--- config.mk ---
export PLATFORM = ihp-sg13g2
export DESIGN_NAME = load_store_unit
export DESIGN_NICKNAME = d
export VERILOG_FILES = /design/src/rtl/load_store_unit.sv
export SDC_FILE = /design/constraint.sdc
export NUM_CORES = 1
export LEC_CHECK = 0
export CORE_MARGIN = 20
export CORE_UTILIZATION = 55
export CTS_CLUSTER_DIAMETER = 30
export DETAILED_ROUTE_END_ITERATION = 16
export DONT_BUFFER_PORTS = 1
export PLACE_DENSITY = 0.73
export SETUP_SLACK_MARGIN = 0.2
export SLEW_MARGIN = 10
export SYNTH_ARGS = -nofsm -noshare
export SYNTH_HDL_FRONTEND = slang
export SYNTH_SLANG_ARGS = --single-unit
--- constraint.sdc ---
create_clock -name clk -period 3 [get_ports clk]
set_clock_uncertainty 0.2 [all_clocks]
set_input_delay 0.6 -clock clk [delete_from_list [all_inputs] [get_ports clk]]
set_output_delay 0.6 -clock clk [all_outputs]
set_load 0.02 [all_outputs]
--- src/rtl/load_store_unit.sv ---
// Load/store unit: byte/half/word accesses to a 32-bit word memory, misaligned accesses split over two words.
// Latency: response strobe two cycles after accept (three when the access spans two words).
// Backpressure: req_ready is high only while idle; one request in flight at a time.
module load_store_unit #(
  parameter int MEM_WORDS = 128
) (
  input  logic        clk,
  input  logic        rst,
  input  logic        req_valid,
  output logic        req_ready,
  input  logic        req_we,
  input  logic [2:0]  req_funct3,
  input  logic [31:0] req_addr,
  input  logic [31:0] req_wdata,
  output logic        rsp_valid,
  output logic [31:0] rsp_rdata,
  output logic        rsp_err,
  output logic [31:0] mem_addr,
  output logic [3:0]  mem_we,
  output logic [31:0] mem_wdata,
  input  logic [31:0] mem_rdata
);

  typedef enum logic [1:0] {IDLE, ACC1, ACC2, RESP} state_t;

  // Word indices are 30 bits; widen by one so the bound compare cannot wrap.
  localparam logic [30:0] MEM_LIM = 31'(MEM_WORDS);

  state_t      state_q;
  logic        we_q;
  logic [2:0]  funct3_q;
  logic [1:0]  off_q;
  logic [31:0] wdata_q;
  logic [29:0] word0_q;
  logic [29:0] word1_q;
  logic        split_q;
  logic        err_q;
  logic [7:0]  lane_mask_q;
  logic [31:0] lo_q;
  logic        rsp_valid_q;
  logic [31:0] rsp_rdata_q;
  logic        rsp_err_q;

  // Request decode, evaluated on the request inputs at capture time.
  logic [2:0]  size_d;
  logic [2:0]  span_d;
  logic        split_d;
  logic [29:0] word0_d;
  logic [29:0] word1_d;
  logic        bad_f3_d;
  logic        bad_store_d;
  logic        oob_d;
  logic        err_d;
  logic [7:0]  lane_mask_d;
  logic [31:0] wdata_rot;

  // Extract the addressed bytes from the {hi,lo} pair and extend per funct3.
  function automatic logic [31:0] load_fmt(input logic [31:0] hi, input logic [31:0] lo,
                                           input logic [1:0] off, input logic [2:0] f3);
    logic [31:0] s;
    s = 32'({hi, lo} >> {off, 3'b000});
    case (f3)
      3'b000:  return {{24{s[7]}}, s[7:0]};
      3'b001:  return {{16{s[15]}}, s[15:0]};
      3'b100:  return {24'd0, s[7:0]};
      3'b101:  return {16'd0, s[15:0]};
      default: return s;
    endcase
  endfunction

  // Decode size, split, range and legality of the presented request.
  always_comb begin
    case (req_funct3[1:0])
      2'b00:   size_d = 3'd1;
      2'b01:   size_d = 3'd2;
      default: size_d = 3'd4;
    endcase
    span_d      = {1'b0, req_addr[1:0]} + size_d;
    split_d     = (span_d > 3'd4);
    word0_d     = req_addr[31:2];
    word1_d     = word0_d + 30'd1;
    bad_f3_d    = (req_funct3 == 3'b011) || (req_funct3 == 3'b110) || (req_funct3 == 3'b111);
    bad_store_d = req_we && ((req_funct3 == 3'b100) || (req_funct3 == 3'b101));
    // word1 only matters when split; a wrapping word1 implies word0 is already out of range.
    oob_d       = ({1'b0, word0_d} >= MEM_LIM) || (split_d && ({1'b0, word1_d} >= MEM_LIM));
    err_d       = bad_f3_d || bad_store_d || oob_d;
    // Low nibble = lanes in word0, high nibble = lanes spilling into word1.
    lane_mask_d = ((8'd1 << size_d) - 8'd1) << req_addr[1:0];
  end

  // Rotate store data so byte 0 lands in lane off_q; wrapped bytes feed word1.
  always_comb begin
    case (off_q)
      2'd0:    wdata_rot = wdata_q;
      2'd1:    wdata_rot = {wdata_q[23:0], wdata_q[31:24]};
      2'd2:    wdata_rot = {wdata_q[15:0], wdata_q[31:16]};
      default: wdata_rot = {wdata_q[7:0],  wdata_q[31:8]};
    endcase
  end

  // Memory port drive from the current state; reset forces write enables off immediately.
  always_comb begin
    req_ready = (state_q == IDLE);
    mem_addr  = 32'd0;
    mem_we    = 4'b0000;
    mem_wdata = 32'd0;
    case (state_q)
      ACC1: begin
        mem_addr  = {2'b00, word0_q};
        mem_wdata = wdata_rot;
        if (we_q && !err_q) mem_we = lane_mask_q[3:0];
      end
      ACC2: begin
        mem_addr  = {2'b00, word1_q};
        mem_wdata = wdata_rot;
        if (we_q && !err_q) mem_we = lane_mask_q[7:4];
      end
      default: ;
    endcase
    if (rst) mem_we = 4'b0000;
  end

  // Access sequencer: capture, one or two memory beats, single-cycle response.
  always_ff @(posedge clk) begin
    if (rst) begin
      state_q     <= IDLE;
      we_q        <= 1'b0;
      funct3_q    <= 3'd0;
      off_q       <= 2'd0;
      wdata_q     <= 32'd0;
      word0_q     <= 30'd0;
      word1_q     <= 30'd0;
      split_q     <= 1'b0;
      err_q       <= 1'b0;
      lane_mask_q <= 8'd0;
      lo_q        <= 32'd0;
      rsp_valid_q <= 1'b0;
      rsp_rdata_q <= 32'd0;
      rsp_err_q   <= 1'b0;
    end else begin
      case (state_q)
        IDLE: begin
          if (req_valid) begin
            we_q        <= req_we;
            funct3_q    <= req_funct3;
            off_q       <= req_addr[1:0];
            wdata_q     <= req_wdata;
            word0_q     <= word0_d;
            word1_q     <= word1_d;
            split_q     <= split_d;
            err_q       <= err_d;
            lane_mask_q <= lane_mask_d;
            state_q     <= ACC1;
          end
        end
        ACC1: begin
          lo_q <= mem_rdata;
          if (split_q && !err_q) begin
            state_q <= ACC2;
          end else begin
            state_q     <= RESP;
            rsp_valid_q <= 1'b1;
            rsp_err_q   <= err_q;
            rsp_rdata_q <= (we_q || err_q) ? 32'd0 : load_fmt(32'd0, mem_rdata, off_q, funct3_q);
          end
        end
        ACC2: begin
          state_q     <= RESP;
          rsp_valid_q <= 1'b1;
          rsp_err_q   <= 1'b0;
          rsp_rdata_q <= we_q ? 32'd0 : load_fmt(mem_rdata, lo_q, off_q, funct3_q);
        end
        RESP: begin
          rsp_valid_q <= 1'b0;
          state_q     <= IDLE;
        end
        default: state_q <= IDLE;
      endcase
    end
  end

  assign rsp_valid = rsp_valid_q;
  assign rsp_rdata = rsp_rdata_q;
  assign rsp_err   = rsp_err_q;

endmodule

--- ihp-sg13g2_excerpts/config.mk ---
# Excerpt of ihp-sg13g2/config.mk
# The design's config.mk overrides what is set with ?=.
export DONT_USE_CELLS += \
sg13g2_lgcp_1 \
sg13g2_sighold \
sg13g2_slgcp_1 \
sg13g2_dfrbp_2
export CORE_MARGIN ?= 17.5
export PLACE_DENSITY ?= 0.65
export MIN_ROUTING_LAYER    ?= Metal2
export MAX_ROUTING_LAYER    ?= Metal5
--- ihp-sg13g2_excerpts/tech.lef ---
# Excerpt of ihp-sg13g2/lef/sg13g2_tech.lef
LAYER Metal2
  TYPE ROUTING ;
  DIRECTION VERTICAL ;
  PITCH 0.48 ;
  WIDTH 0.20 ;
END Metal2
LAYER Metal3
  TYPE ROUTING ;
  DIRECTION HORIZONTAL ;
  PITCH 0.42 ;
  WIDTH 0.20 ;
END Metal3
LAYER Metal4
  TYPE ROUTING ;
  DIRECTION VERTICAL ;
  PITCH 0.48 ;
  WIDTH 0.20 ;
END Metal4
LAYER Metal5
  TYPE ROUTING ;
  DIRECTION HORIZONTAL ;
  PITCH 0.42 ;
  WIDTH 0.20 ;
END Metal5
# Excerpt of ihp-sg13g2/lef/sg13g2_stdcell.lef
SITE CoreSite
  CLASS CORE ;
  SIZE 0.48 BY 3.78 ;
END CoreSite
--- ihp-sg13g2_excerpts/setRC.tcl ---
# Excerpt of ihp-sg13g2/setRC.tcl
# Resistance in kohm and capacitance in pF, per um of wire. Final timing uses extracted values instead.
set_layer_rc -layer Metal2 -resistance 2.53519E-03 -capacitance 1.69121E-04
set_layer_rc -layer Metal3 -resistance 1.54329E-03 -capacitance 1.82832E-04
set_layer_rc -layer Metal4 -resistance 6.31424E-04 -capacitance 1.66454E-04
set_layer_rc -layer Metal5 -resistance 6.84051E-04 -capacitance 8.57431E-05
set_wire_rc -signal -resistance 2.07259E-03 -capacitance 1.73072E-04
set_wire_rc -clock -resistance 2.48603E-03 -capacitance 1.44812E-04
--- ihp-sg13g2_excerpts/cells.lib ---
/* Parts of the Liberty data used for synthesis and timing (excerpt, values as in the source). It
   holds, for a selection of cell families, the type with the most instances after synthesis. Some
   cells of the worst setup path after layout are included. Delay tables are given for some arcs of
   that path, cut to the rows and columns near its slews and loads. Where several tables fit an
   arc's edges, the slowest sets its delay; tables that set no delay on this path are left out.
   Further tables are examples, with their first few index points only. Other cells, attributes and
   tables are omitted. */
/* ihp-sg13g2/lib/sg13g2_stdcell_typ_1p20V_25C.lib */
library (sg13g2_stdcell_typ_1p20V_25C) {
  delay_model : table_lookup;
  capacitive_load_unit (1,pf);
  leakage_power_unit : "1pW";
  time_unit : "1ns";
  voltage_unit : "1V";
  nom_temperature : 25;
  nom_voltage : 1.2;
  operating_conditions (sg13g2_stdcell_typ_1p20V_25C) {
    process : 1;
    temperature : 25;
    voltage : 1.2;
  }
  lu_table_template (TIMING_DELAY_7x7ds1) {
    variable_1 : input_net_transition;
    variable_2 : total_output_net_capacitance;
  }
  power_lut_template (passive_POWER_7x1ds1) {
    variable_1 : input_transition_time;
  }
  cell (sg13g2_a21oi_1) {
    area : 9.072;
    cell_leakage_power : 114.477;
    pin (Y) {
      direction : "output";
      function : "!((A1*A2)+B1)";
      max_capacitance : 0.3;
    }
    pin (A1) {
      direction : "input";
      capacitance : 0.00301392;
    }
    pin (A2) {
      direction : "input";
      capacitance : 0.00304949;
    }
    pin (B1) {
      direction : "input";
      capacitance : 0.00287829;
    }
  }
  cell (sg13g2_a22oi_1) {
    area : 10.8486;
    pin (Y) {
      direction : "output";
      function : "!((A1*A2)+(B1*B2))";
      max_capacitance : 0.3;
      timing () {
        related_pin : "A2";
        timing_sense : negative_unate;
        timing_type : combinational;
        when : "(A1 * B1)";
        cell_fall (TIMING_DELAY_7x7ds1) {
          index_1 ("0.174, 0.3294");
          index_2 ("0.001, 0.0234");
          values ( \
            "0.0991092, 0.213344", \
            "0.128457, 0.267354" \
          );
        }
      }
    }
    pin (A1) {
      direction : "input";
      capacitance : 0.00310361;
    }
    pin (A2) {
      direction : "input";
      capacitance : 0.00309569;
    }
    pin (B1) {
      direction : "input";
      capacitance : 0.00303787;
    }
    pin (B2) {
      direction : "input";
      capacitance : 0.00301539;
    }
  }
  cell (sg13g2_buf_1) {
    area : 7.2576;
    pin (X) {
      direction : "output";
      function : "A";
      max_capacitance : 0.3;
      timing () {
        related_pin : "A";
        timing_sense : positive_unate;
        timing_type : combinational;
        cell_rise (TIMING_DELAY_7x7ds1) {
          index_1 ("0.0966, 0.174, 0.3294, 0.6408");
          index_2 ("0.0234, 0.039, 0.0648");
          values ( \
            "0.149228, 0.192875, 0.26469", \
            "0.170779, 0.214343, 0.286279", \
            "0.202704, 0.246186, 0.317797", \
            "0.249008, 0.292117, 0.363637" \
          );
        }
      }
    }
    pin (A) {
      direction : "input";
      capacitance : 0.00226339;
    }
  }
  cell (sg13g2_dfrbpq_1) {
    area : 48.9888;
    cell_leakage_power : 510.516;
    pin (Q) {
      direction : "output";
      function : "IQ";
      max_capacitance : 0.3;
      timing () {
        related_pin : "CLK";
        timing_sense : non_unate;
        timing_type : rising_edge;
        cell_rise (TIMING_DELAY_7x7ds1) {
          index_1 ("0.0186, 0.0966, 0.174");
          index_2 ("0.0234, 0.039");
          values ( \
            "0.221556, 0.264872", \
            "0.259702, 0.303134", \
            "0.28525, 0.328671" \
          );
        }
      }
    }
    pin (CLK) {
      direction : "input";
      capacitance : 0.00276968;
      internal_power () {
        rise_power (passive_POWER_7x1ds1) {
          index_1 ("0.0186, 0.0966");
          values ( \
            "0.0110468, 0.0106605" \
          );
        }
      }
    }
    pin (D) {
      direction : "input";
      capacitance : 0.00141962;
    }
    pin (RESET_B) {
      direction : "input";
      capacitance : 0.00508666;
    }
    ff (IQ,IQN) {
      clear : "RESET_B'";
      clocked_on : "CLK";
      next_state : "D";
    }
  }
  cell (sg13g2_inv_1) {
    area : 5.4432;
    pin (Y) {
      direction : "output";
      function : "!(A)";
      max_capacitance : 0.3;
      timing () {
        related_pin : "A";
        timing_sense : negative_unate;
        timing_type : combinational;
        cell_rise (TIMING_DELAY_7x7ds1) {
          index_1 ("0.0186, 0.0966");
          index_2 ("0.0234, 0.039");
          values ( \
            "0.0848969, 0.128137", \
            "0.127379, 0.172342" \
          );
        }
      }
    }
    pin (A) {
      direction : "input";
      capacitance : 0.00286745;
    }
  }
  cell (sg13g2_nand2_1) {
    area : 7.2576;
    cell_leakage_power : 81.2456;
    pin (Y) {
      direction : "output";
      function : "!(A*B)";
      max_capacitance : 0.3;
    }
    pin (A) {
      direction : "input";
      capacitance : 0.00288593;
    }
    pin (B) {
      direction : "input";
      capacitance : 0.00297812;
    }
  }
  cell (sg13g2_nor2b_1) {
    area : 9.072;
    pin (Y) {
      direction : "output";
      function : "!(A+!B_N)";
      max_capacitance : 0.3;
      timing () {
        related_pin : "B_N";
        timing_sense : positive_unate;
        timing_type : combinational;
        cell_rise (TIMING_DELAY_7x7ds1) {
          index_1 ("0.0966, 0.174");
          index_2 ("0.0234, 0.039, 0.0648");
          values ( \
            "0.236985, 0.327056, 0.475574", \
            "0.258726, 0.348764, 0.49739" \
          );
        }
      }
    }
    pin (A) {
      direction : "input";
      capacitance : 0.00292348;
    }
    pin (B_N) {
      direction : "input";
      capacitance : 0.00226593;
    }
  }
}
### Word level (Yosys, flattened, before mapping)

Cells that the tools add are included.

* flip-flop bits (word level): 176
* bits in latches: 0
* memory bits (writable): 0
* bits in read-only memories: 0
* output and inout port bits: 103
* word-level logic and storage cells: 83
* memories: 0

* add/sub/neg operators: 3
* multiply operators: 0
* div/mod/pow operators: 0
* $lt $le $gt $ge: 3
* equal/unequal tests: 16
* shift operators: 4
* multiplexer cells: 21
* bitwise gates (word level): 0
* reduce and logical (&&, ||, !) cells: 22

Operators with widths (number)
* 32-bit case mux with 4 select lines: 2
* 32-bit 2-to-1 mux: 4
* 32-bit case mux with 3 select lines: 1
* 32-bit case mux with 2 select lines: 1
* 64-bit by 5-bit right shift with 32-bit output: 1
* 30-bit by 8-bit greater-or-equal comparator with 1-bit output, second input constant: 2
* 30-bit case mux with 2 select lines: 1
* 32-bit by 5-bit right shift with 32-bit output: 1
* 30-bit by 1-bit adder with 30-bit output, second input constant: 1
* 3-bit == test, second input constant: 6
* 4-bit 2-to-1 mux: 3
* 2-bit case mux with 4 select lines: 1
* 4-bit case mux with 2 select lines: 1
* 1-bit by 3-bit left shift with 8-bit output, first input constant: 1
* 8-bit by 2-bit left shift with 8-bit output: 1
* 8-bit by 1-bit subtractor with 8-bit output, second input constant: 1
* 1-bit logical OR: 7
* 2-bit by 1-bit == test with 1-bit output, second input constant: 3
* 2-bit == test, second input constant: 3
* 2-bit logical NOT: 3
* 3-bit case mux with 2 select lines: 1
* 2-bit AND reduction: 3
* 1-bit logical AND: 4
* 2-bit != test, second input constant: 2
* other kinds (13): 15

### Longest topological paths before layout

* depth in word-level cells: 7
* depth in mapped cells: 9
* gate-level depth less buffers: 5

### Worst setup path before layout

Ideal clock, no wire load.

* path kind: input to output
* start: input port rst
* end: output port mem_we[3]
* data arrival time: 1.147 ns
* setup slack: 1.053 ns
* stages: 4
* cell sequence: buf_1 -> nor2_1 -> nand2_1 -> nor3_1

* cells in the longest elaborated chain, start to end: 1

RTL lines
* start: declaration: line 8 `input logic rst,`
* 4-bit 2-to-1 mux: line 120 `if (rst) mem_we = 4'b0000;`
* end: declaration: line 19 `output logic [3:0] mem_we,`

Every way passes these cells.

### Final worst setup path

* start: register state_q[0]
* end: output port mem_addr[1]

* cells in the longest elaborated chain, start to end: 2
* elaborated cells between the ends (all ways): 3
* classes of those cells: 2 x eq/ne; 1 x mux

RTL lines
* start: declaration: line 29 `state_t state_q;`
* start signal: assignment: line 126 `state_q <= IDLE;`
* start signal: assignment: line 153 `state_q <= ACC1;`
* start signal: assignment: line 159 `state_q <= ACC2;`
* 2-bit == test / 2-bit by 1-bit == test with 1-bit output (equally long branches): line 107 `case (state_q)`
* 30-bit case mux with 2 select lines *: line 107
* end: declaration: line 18 `output logic [31:0] mem_addr,`

Mark *: on every way between the ends. The rest lies on a longest branch, timed or not.

### Use of the excerpt's cells after synthesis

Instances and area
* nand2_1: number 258, area of all instances 1872.5 um^2
* dfrbpq_1: number 174, area of all instances 8524.1 um^2
* a21oi_1: number 151, area of all instances 1369.9 um^2
* buf_1: number 69, area of all instances 500.8 um^2
* a22oi_1: number 51, area of all instances 553.3 um^2
* nor2b_1: number 46, area of all instances 417.3 um^2
* inv_1: number 46, area of all instances 250.4 um^2
* other types (29): number 421, area of all instances 6372.2 um^2
* total: number 1216, area of all instances 19860.3 um^2

### Slew, load and delay along the final worst setup path

Extracted parasitics: loads include the wires, and delays are computed at the effective capacitance, not at the whole load.

* path kind: register to output
* launch clock arrival: 0.3714 ns

Arc by arc
* dfrbpq_1: timing arc CLK->Q, edges rise->rise, wire delay to the input 0.0000 ns, slew at the input 0.0277 ns, load capacitance 0.0242 pF, cell delay 0.2281 ns
* nor2b_1: timing arc B_N->Y, edges rise->rise, wire delay to the input 0.0002 ns, slew at the input 0.1042 ns, load capacitance 0.0314 pF, cell delay 0.2848 ns
* buf_1: timing arc A->X, edges rise->rise, wire delay to the input 0.0002 ns, slew at the input 0.2692 ns, load capacitance 0.0259 pF, cell delay 0.1971 ns
* buf_1: timing arc A->X, edges rise->rise, wire delay to the input 0.0005 ns, slew at the input 0.1131 ns, load capacitance 0.0358 pF, cell delay 0.1878 ns
* buf_1: timing arc A->X, edges rise->rise, wire delay to the input 0.0014 ns, slew at the input 0.1516 ns, load capacitance 0.0426 pF, cell delay 0.2176 ns
* a22oi_1: timing arc A2->Y, edges rise->fall, wire delay to the input 0.0010 ns, slew at the input 0.1789 ns, load capacitance 0.0079 pF, cell delay 0.1354 ns
* inv_1: timing arc A->Y, edges fall->rise, wire delay to the input 0.0001 ns, slew at the input 0.0857 ns, load capacitance 0.0236 pF, cell delay 0.1216 ns

* data arrival time: 1.7478 ns
* data required time: 2.2000 ns
* setup slack: 0.4522 ns

==> reports/summary.txt <==
status: finished, violations left
failing checks: max-fanout violations
via count: 9201
Area after DPL: 0.0206 mm²
Yosys cell types: 36
cell count after synthesis: 1216
CTS Root Cell: buf_8
Worst path max stage delay: 0.28 ns
crit share post-route: 84.9%
total CTS buffers: 49
initial antenna violation count: 0
DP HPWL: 34100 µm
drt wl/cell: 30.1 µm
startpoint types: flip-flop
final critical-path required period: 2.55 ns
Leak Pwr: 914 nW
Max Cap Viol: 0
Worst-path clk slew: 0.03 ns
port bufs: 0
Tap Cells: 0
Logic pwr share: 15.2%
critical path class: reg -> out
Final ANT Viol Nets: 0
largest net degree at the start of global routing: 134
Post-Syn Area: 0.0199 mm²
Mean Syn Cell Area: 16.3 µm²
final instance area: 0.0222 mm²
P per Cell Area: 323 mW/mm²
setup TNS: 0 ns
required time worst endpoint: 2.20 ns
final setup violation count: 0
Final Max Tran Viols: 0
worst-margin pin slew: 0.551 ns
Final Hold Violating Endpoints: 0
Worst Hold End: word0_q[10]
Sink Count: 174
Critical R2R Capture: rsp_rdata[13]
setup bufs post-CTS: 0
critical path's most frequent cell: buf_1
vias per cell: 6.42
DRT iter0 DRCs: 624
Yosys reg bits: 174
Starting Density: 56.6%
clock power share: 33.0%
RSZ-0062 raised after global routing: false
ant diodes: 0
sw power: 1.60 mW
H-tree depth: 5
Worst path slowest cell: nor2b_1
R2R depth: 7
Max Freq: 393 MHz
vias in the first global route: 9145
# rows: 49
Crit. End Element: primary output
commonest non-fill, non-tap cell in the layout: nand2_1
drt pass-1 iters: 5
CTS Hold Bufs: 0
nets: 1525
sw frac: 22.3%
Flop pwr share: 51.7%
CTS tree: done
register area share after synthesis: 42.9%
Worst Path Arrival: 1.75 ns
first-pass GRT wire length: 65600 µm
IO Count: 206
total number of yosys warnings: 1
final WL: 43200 µm
Hold Crit Depth: 1
most frequent cells in the layout: nand2_1, dfrbpq_1, tiehi
area grow syn2layout: 11.9%
setup slack, reg-to-reg: 0.86 ns
HP Start: rst
Worst Path Max Fanout: 8
Layout fillers: 1795
Internal: 5.58 mW
routability cong.: 0.538
core box area: 0.0351 mm²
slew margin rel.: 78.0%
drt drc: 0
Worst R2R Start: off_q[0]
Hold Path Class: in -> reg
Die ar.: 0.0529 mm²
CP cell instances: nor2b_1 -> buf_1 -> buf_1 -> buf_1 -> a22oi_1 -> inv_1
clk buf depth: 3
Die H: 230 µm
post-cts sizing count: 0
Die Width: 230 µm
total gr overflow: 0
GR Util All Layers: 10.8%
pins over their fanout limit: 1
Peak VDD IR: 3.93 mV
Clock Latency Late Sink: 0.37 ns
fraction of layout cells with a size suffix above 1: 4.81%
## kinds of logic after synthesis
family	after synthesis	synth area share [%]
simple gates	444	18.6
compound gates	296	14.9
flops	174	42.9
other cells	2	0.0731
xor+xnor	27	1.97
mux	99	13.8
buf+inv	174	7.70
## metal layers
| metal | up-vias | GRT usage [%] | wire [µm] |
|---|---|---|---|
| Metal5 | - | 0 | 3 |
| Metal3 | 262 | 17.3 | 19700 |
| Metal1 | 4682 | - | - |
| Metal4 | 2 | 0.208 | 1430 |
| Metal2 | 4255 | 26.7 | 22000 |
## cell usage after synthesis
| library cell | instances | area (µm²) |
|---|---|---|
| a21o_1 | 9 | 114 |
| a21oi_1 | 151 | 1370 |
| a21oi_2 | 2 | 29.0 |
| a221oi_1 | 26 | 377 |
| a22oi_1 | 51 | 553 |
| and2_1 | 9 | 81.6 |
| and3_1 | 3 | 38.1 |
| and4_1 | 2 | 29.0 |
| buf_1 | 69 | 501 |
| buf_16 | 2 | 90.7 |
| buf_2 | 36 | 327 |
| buf_4 | 13 | 189 |
| buf_8 | 7 | 165 |
| dfrbpq_1 | 174 | 8520 |
| inv_1 | 46 | 250 |
| inv_2 | 1 | 7.26 |
| mux2_1 | 51 | 925 |
| mux2_2 | 1 | 20.0 |
| mux4_1 | 47 | 1790 |
| nand2_1 | 258 | 1870 |
| nand2b_1 | 5 | 45.4 |
| nand3_1 | 25 | 227 |
| nand4_1 | 7 | 76.2 |
| nor2_1 | 34 | 247 |
| nor2b_1 | 46 | 417 |
| nor3_1 | 29 | 263 |
| nor3_2 | 3 | 49.0 |
| nor4_1 | 8 | 87.1 |
| nor4_2 | 10 | 218 |
| o21ai_1 | 57 | 517 |
| or2_1 | 3 | 27.2 |
| or3_1 | 2 | 25.4 |
| tiehi | 1 | 7.26 |
| tielo | 1 | 7.26 |
| xnor2_1 | 20 | 290 |
| xor2_1 | 7 | 102 |
## power groups by stage
stage | clock network (mW) | logic [mW] | registers, mW
after floorplan | 0 | 0.931 | 3.67
after global placement | 0 | 1.06 | 3.74
after detailed placement | 0 | 1.08 | 3.75
after CTS | 2.39 | 1.09 | 3.72
after global routing | 2.51 | 1.21 | 3.74
final | 2.37 | 1.09 | 3.72
## final cells by class
| class | count | area, µm² | area share (%) |
|---|---|---|---|
| multi-input cells | 866 | 9790 | 44.1 |
| flip-flops and latches | 174 | 8520 | 38.4 |
| clock buffers | 49 | 1500 | 6.77 |
| tie cells | 176 | 1280 | 5.75 |
| repair buffers | 108 | 789 | 3.55 |
| inverters | 47 | 258 | 1.16 |
| clock inverters | 14 | 76.2 | 0.343 |
## critical path, delay by kind of cell (launching register included)
kind | cells | cell delay (ns)
simple gates | 1 | 0.28
compound gates | 1 | 0.14
flops | 1 | 0.23
buf+inv | 4 | 0.73
## registers in the layout, indices dropped and copies added, names as in the netlist
| name | flops |
|---|---|
| err_q | 1 |
| funct3_q | 3 |
| lane_mask_q | 7 |
| lo_q | 32 |
| off_q | 2 |
| rsp_err | 1 |
| rsp_rdata | 32 |
| rsp_valid | 1 |
| state_q | 2 |
| wdata_q | 32 |
| we_q | 1 |
| word0_q | 30 |
| word1_q | 30 |
## how the worst max path moves through the flow
stage | start | to | slack [ns] | cells past startpoint
floorplan | rst | mem_we[3] | 1.05 | 4
global placement | rst | rsp_rdata[11] | 0.88 | 5
detailed placement | off_q[1] | mem_wdata[13] | 0.85 | 5
CTS | off_q[1] | mem_wdata[13] | 0.43 | 5
global route | state_q[0] | mem_addr[1] | 0.29 | 6
finish | state_q[0] | mem_addr[1] | 0.45 | 6
## metrics by stage
| step | hold WS (ns) | power [mW] | std cells | util (%) | worst slack, ns |
|---|---|---|---|---|---|
| floorplan | 0.0737 | 4.60 | 1390 | - | 1.05 |
| global placement | 0.0840 | 4.80 | 1371 | 58.8 | 0.883 |
| detailed placement | 0.0877 | 4.83 | 1371 | 58.8 | 0.852 |
| CTS | 0.0950 | 7.20 | 1434 | 63.3 | 0.435 |
| global route | 0.0851 | 7.46 | 1434 | 63.3 | 0.291 |
| finish | 0.0882 | 7.18 | 1434 | 63.3 | 0.452 |
(Power assumes the default switching activity.)
